$ cat src/rtl/sync_fifo_pkg.sv
// Shared defaults and width helpers for the programmable-threshold synchronous FIFO.
package sync_fifo_pkg;

    localparam int unsigned DEF_FIFO_DEPTH = 8;
    localparam int unsigned DEF_DATA_WIDTH = 32;
    localparam int unsigned DEF_AE_LEVEL   = 2;

    // Pointer width for a power-of-two depth.
    function automatic int unsigned ptr_width(input int unsigned depth);
        return $clog2(depth);
    endfunction

    // One extra bit so the count can represent a completely full FIFO.
    function automatic int unsigned cnt_width(input int unsigned depth);
        return $clog2(depth) + 1;
    endfunction

endpackage

$ cat src/rtl/sync_fifo_mem.sv
// FIFO storage: one synchronous write port, one asynchronous read port, no reset.
module sync_fifo_mem
    import sync_fifo_pkg::*;
#(
    parameter int unsigned DEPTH = DEF_FIFO_DEPTH,
    parameter int unsigned WIDTH = DEF_DATA_WIDTH
) (
    input  logic                        clk,
    input  logic                        wr_en_i,
    input  logic [ptr_width(DEPTH)-1:0] wr_addr_i,
    input  logic [WIDTH-1:0]            wr_data_i,
    input  logic [ptr_width(DEPTH)-1:0] rd_addr_i,
    output logic [WIDTH-1:0]            rd_data_o
);

    logic [WIDTH-1:0] mem_q [DEPTH];

    always_ff @(posedge clk) begin
        if (wr_en_i) begin
            mem_q[wr_addr_i] <= wr_data_i;
        end
    end

    assign rd_data_o = mem_q[rd_addr_i];

endmodule

$ cat src/rtl/sync_fifo_prog.sv
// Synchronous FIFO with programmable almost-full/empty levels and sticky error flags.
// Define SYNC_FIFO_FWFT_EN for first-word-fall-through read data.
module sync_fifo_prog
    import sync_fifo_pkg::*;
#(
    parameter int unsigned FIFO_DEPTH = DEF_FIFO_DEPTH,
    parameter int unsigned DATA_WIDTH = DEF_DATA_WIDTH,
    parameter int unsigned AF_LEVEL   = FIFO_DEPTH - 2,
    parameter int unsigned AE_LEVEL   = DEF_AE_LEVEL
) (
    input  logic                             clk,
    input  logic                             rst,
    input  logic                             cs,
    input  logic                             wr_en,
    input  logic                             rd_en,
    input  logic                             err_clr,
    input  logic [DATA_WIDTH-1:0]            data_in,
    output logic [DATA_WIDTH-1:0]            data_out,
    output logic                             empty,
    output logic                             full,
    output logic                             almost_full,
    output logic                             almost_empty,
    output logic [cnt_width(FIFO_DEPTH)-1:0] count,
    output logic                             overflow,
    output logic                             underflow
);

    localparam int unsigned PTR_W = ptr_width(FIFO_DEPTH);
    localparam int unsigned CNT_W = cnt_width(FIFO_DEPTH);

    logic [PTR_W-1:0]      wr_ptr_q, wr_ptr_d;
    logic [PTR_W-1:0]      rd_ptr_q, rd_ptr_d;
    logic [CNT_W-1:0]      count_q, count_d;
    logic                  empty_q, empty_d;
    logic                  full_q, full_d;
    logic                  afull_q, afull_d;
    logic                  aempty_q, aempty_d;
    logic                  ovf_q, ovf_d;
    logic                  unf_q, unf_d;
    logic                  wr_acc;
    logic                  rd_acc;
    logic [DATA_WIDTH-1:0] rd_data;

    sync_fifo_mem #(
        .DEPTH (FIFO_DEPTH),
        .WIDTH (DATA_WIDTH)
    ) u_mem (
        .clk       (clk),
        .wr_en_i   (wr_acc),
        .wr_addr_i (wr_ptr_q),
        .wr_data_i (data_in),
        .rd_addr_i (rd_ptr_q),
        .rd_data_o (rd_data)
    );

    // Next-state for pointers, occupancy, level flags and sticky errors.
    always_comb begin
        wr_ptr_d = wr_ptr_q;
        rd_ptr_d = rd_ptr_q;
        count_d  = count_q;
        ovf_d    = ovf_q;
        unf_d    = unf_q;

        wr_acc = cs & wr_en & ~full_q;
        rd_acc = cs & rd_en & ~empty_q;

        if (wr_acc) begin
            wr_ptr_d = wr_ptr_q + PTR_W'(1);
        end
        if (rd_acc) begin
            rd_ptr_d = rd_ptr_q + PTR_W'(1);
        end
        if (wr_acc && !rd_acc) begin
            count_d = count_q + CNT_W'(1);
        end else if (rd_acc && !wr_acc) begin
            count_d = count_q - CNT_W'(1);
        end

        // Clear first so a same-cycle set wins.
        if (cs && err_clr) begin
            ovf_d = 1'b0;
            unf_d = 1'b0;
        end
        if (cs && wr_en && full_q) begin
            ovf_d = 1'b1;
        end
        if (cs && rd_en && empty_q) begin
            unf_d = 1'b1;
        end

        empty_d  = (count_d == CNT_W'(0));
        full_d   = (count_d == CNT_W'(FIFO_DEPTH));
        afull_d  = (count_d >= CNT_W'(AF_LEVEL));
        aempty_d = (count_d <= CNT_W'(AE_LEVEL));
    end

    always_ff @(posedge clk or posedge rst) begin
        if (rst) begin
            wr_ptr_q <= '0;
            rd_ptr_q <= '0;
            count_q  <= '0;
            empty_q  <= 1'b1;
            full_q   <= 1'b0;
            afull_q  <= 1'b0;
            aempty_q <= 1'b1;
            ovf_q    <= 1'b0;
            unf_q    <= 1'b0;
        end else begin
            wr_ptr_q <= wr_ptr_d;
            rd_ptr_q <= rd_ptr_d;
            count_q  <= count_d;
            empty_q  <= empty_d;
            full_q   <= full_d;
            afull_q  <= afull_d;
            aempty_q <= aempty_d;
            ovf_q    <= ovf_d;
            unf_q    <= unf_d;
        end
    end

`ifdef SYNC_FIFO_FWFT_EN
    // Head word is shown as soon as it exists; zero while nothing is stored.
    assign data_out = empty_q ? '0 : rd_data;
`else
    logic [DATA_WIDTH-1:0] data_q, data_d;

    always_comb begin
        data_d = data_q;
        if (rd_acc) begin
            data_d = rd_data;
        end
    end

    always_ff @(posedge clk or posedge rst) begin
        if (rst) begin
            data_q <= '0;
        end else begin
            data_q <= data_d;
        end
    end

    assign data_out = data_q;
`endif

    assign count        = count_q;
    assign empty        = empty_q;
    assign full         = full_q;
    assign almost_full  = afull_q;
    assign almost_empty = aempty_q;
    assign overflow     = ovf_q;
    assign underflow    = unf_q;

endmodule

$ cat config.mk
export PLATFORM = asap7
export DESIGN_NAME = sync_fifo_prog
export DESIGN_NICKNAME = d
export VERILOG_FILES = /design/src/rtl/sync_fifo_pkg.sv /design/src/rtl/sync_fifo_mem.sv /design/src/rtl/sync_fifo_prog.sv
export SDC_FILE = /design/constraint.sdc
export NUM_CORES = 1
export LEC_CHECK = 0
export BUFFER_PORTS_ARGS = -buffer_cell BUFx4_ASAP7_75t_R
export CORE_MARGIN = 1.2
export CORE_UTILIZATION = 42
export CORNER = TC
export DETAILED_ROUTE_END_ITERATION = 12
export SYNTH_ARGS = -nofsm -noshare
export SYNTH_HDL_FRONTEND = slang
export SYNTH_SLANG_ARGS = --single-unit
$ cat constraint.sdc
# times in ps, capacitances in fF
create_clock -name clk -period 362 [get_ports clk]
set_input_delay 54.3 -clock clk [delete_from_list [all_inputs] [get_ports clk]]
set_output_delay 54.3 -clock clk [all_outputs]
set_load 2 [all_outputs]
==> results.cfg <==
[outcome]
outcome = finished, final reports clean

[synth]
syn_avg_cell_area_um2 = 0.130
yosys_warnings = 1
synthDistinctLibCells = 28
synth_area_leaders = DFFHQNx1, AO21x1, DFFASRHQNx1
netlist_instances = 1536
seq_area_frac_synth_pct = 46.5
ys_ff_latch = 304
syn_area_um2 = 199
synth_area_leader_cell = DFFHQNx1
synth_top_area_share_pct = 37.4

[detailed_routing]
vias = 12689
routed-wl-m3_mm = 1.70
antenna_left = 0
drt-total-wl_mm = 3.72
wire_per_inst_um = 2.06
drc = 0
route.m4.wl_um = 217
drt-m2-wl_mm = 1.73
firstDrtPassIters = 4
viasPerCell = 7.03
drt_iter0_drc = 296

[grt]
grt_pass1_vias = 11346
grt_overflow_total = 0
grt_pass1_wl_mm = 5.91
grt_usage_pct = 7.56
grt_max_degree = 132

[clock_tree]
root_buffer = BUFx8
tritoncts = built
post-cts-setup-buffers = 0
clockBufferDepth = 3
clock_latency_ps = 89
htree_levels = 1
cts_made_buffers = 18
clkSinkCount = 304
clk_pin_slew_ps = 19

[final_layout]
fill_cells = 2407
n_antenna_cell = 0
synthToLayoutAreaGrowth_pct = 8.92
multiInputGateArea_um2 = 88.6
finalInstanceArea_um2 = 217
regArea_um2 = 92.8
fin_cells = 1806
layout.nets = 1672
drive_gt1_share_pct = 23.5

[timing]
rsz0062_at_grt = no
final.setup.tns_ps = 0
slew-limit-headroom_pct = 49.2
skew_ps = 8.41
final.min_clock_period_ps = 332
hold_ws_ps = 3.66
finalCritPeriodShare_pct = 91.8
fmax_ghz = 3.01
hold_viol = 0
worst_pin_slew_ps = 163
maxSlewViolCount = 0
finalSetupViolations = 0

[worst_setup_path]
crit_family = simple AND/OR/NAND/NOR gates
endpoint_kind = flop
regToRegSetupSlack_ps = 30
startpoint_type = flop
worst_path_largest_cell_delay_ps = 81
path_buf_inv = 1
slowest_stage = DFFASRHQNx1
cp_data_arrival_time_ps = 397
path_cells = BUFx24, NAND2x1, OA211x2, OR3x1, AND3x1, AO21x1
cp_max_fo = 131
crit_type = flop to flop
cp.required_ps = 427

[flow_run]
drv_cap = 0

[floorplanning]
die_x_um = 24.2
start_util_pct = 42.5
rows = 80
fp.dieArea_um2 = 585
core_um2 = 469
pin_count = 80
chipHeight_um = 24.2

[power_and_ir_drop]
irDropWorstVdd_mv = 9.43
p_per_area_nw_per_um2 = 24100
total_power_uw = 5240
p_leak_uw = 0.167

[place]
gp_congestion = 0.525
hpwlAfterDp_mm = 2.27
io_buffers = 79
dp.cells = 1741
dpl_cell_area_um2 = 208

[worst_hold_path]
hp-class = input pin to flop
[final cells by class]
class / count / area share [%]
clock inverters: 1 / 0.0336
inverters: 175 / 3.54
flip-flops and latches: 304 / 42.7
well taps: 160 / 2.15
repair buffers: 143 / 6.71
tie cells: 48 / 0.966
multi-input cells: 944 / 40.8
clock buffers: 31 / 3.09
[layout by cell type, fill, tap and decap left out, types with 4 or more instances in the layout]
master       count
AND3x1          36
NAND2x1        195
OR3x1           67
DFFASRHQNx1     48
BUFx2           41
DFFHQNx1       256
INVx1          173
BUFx4           79
NOR2x1         195
AND4x1           4
TIEHIx1         48
OA21x2          66
BUFx3           18
BUFx6f          10
AO21x1         228
OA211x2        128
BUFx4f           4
XNOR2x2          9
BUFx16f         16
[per-layer routing]
metal	track usage (%)	up-vias	part of all wire [%]
M7	0	-	0
M6	0	0	0
M5	1.23	0	2.0
M4	1.62	60	5.8
M3	14.4	412	46
M2	19.7	7061	47
M1	-	5156	-
[worst paths after layout]
| kind | startpoint | end | depth (start not counted) |
|---|---|---|---|
| max reg2reg | rd_ptr_q[0] | data_out[1] | 6 |
| max in group asynchronous | rst | data_out[4] | 4 |
| min in group asynchronous | rst | data_out[16] | 3 |
| min reg2reg | u_mem.mem_q[3][23] | u_mem.mem_q[3][23] | 2 |
| max | rd_ptr_q[0] | data_out[1] | 6 |
| min | data_in[14] | u_mem.mem_q[6][14] | 2 |
[power breakdown]
part	internal (µW)	leakage [µW]	switching, µW
clock	374	0.0101	339
sequential	1910	0.0670	371
combinational	1270	0.0900	967
total	3560	0.167	1680
[cells in the mapped netlist]
| master | number |
|---|---|
| XNOR2x1 | 1 |
| OR2x2 | 2 |
| NAND2x1 | 195 |
| NOR2x1 | 195 |
| OA211x2 | 128 |
| DFFASRHQNx1 | 48 |
| BUFx6f | 19 |
| AND3x1 | 36 |
| BUFx4f | 10 |
| NAND3x1 | 1 |
| NAND3x2 | 1 |
| XNOR2x2 | 9 |
| OAI21x1 | 1 |
| BUFx2 | 61 |
| DFFHQNx1 | 256 |
| AND3x2 | 2 |
| AO32x1 | 2 |
| OR3x1 | 67 |
| TIEHIx1 | 1 |
| AOI211x1 | 1 |
| AND2x2 | 2 |
| OR5x1 | 1 |
| AND4x1 | 4 |
| OR4x1 | 2 |
| INVx1 | 175 |
| AO21x1 | 228 |
| OA21x2 | 66 |
| BUFx3 | 22 |
[flip-flops by register name, summed over array words and instances (netlist names)]
signal	cells
wr_ptr_q	3
rd_ptr_q	3
full	1
data_out	32
u_mem.mem_q	256
almost_empty	1
count	4
almost_full	1
empty	1
underflow	1
overflow	1
[worst reg2reg max path, stage by stage, from the launching register on]
cell and delay [ps]:
DFFASRHQNx1 81, BUFx24 47, NAND2x1 84, OA211x2 33
OR3x1 18, AND3x1 26, AO21x1 18
[logic make-up (layout without fill, tap and decap cells)]
logic type             count (synthesis)  count (layout)  synth area share, %
AO/OA/AOI/OAI                        426             426                 21.1
buffers and inverters                287             350                 9.01
other                                  1              48               0.0219
XOR/XNOR                              10              10                0.811
flip-flops                           304             304                 46.5
AND/OR/NAND/NOR                      508             508                 22.5
[through the flow]
step | utilization [%] | worst slack (ps)
after floorplan | - | 101
after global placement | 44.4 | 65.1
after detailed placement | 44.4 | 64.5
after CTS | 46.2 | 62.3
after global routing | 46.3 | 24.1
final | 46.3 | 29.8
[timing repair]
item / in CTS / in global routing
endpoints found under the hold margin: 86 / 27
gates resized for setup: 0 / 0
hold buffers: 24 / 9
endpoints found under the setup margin: 0 / 0
(Power assumes the default switching activity.)
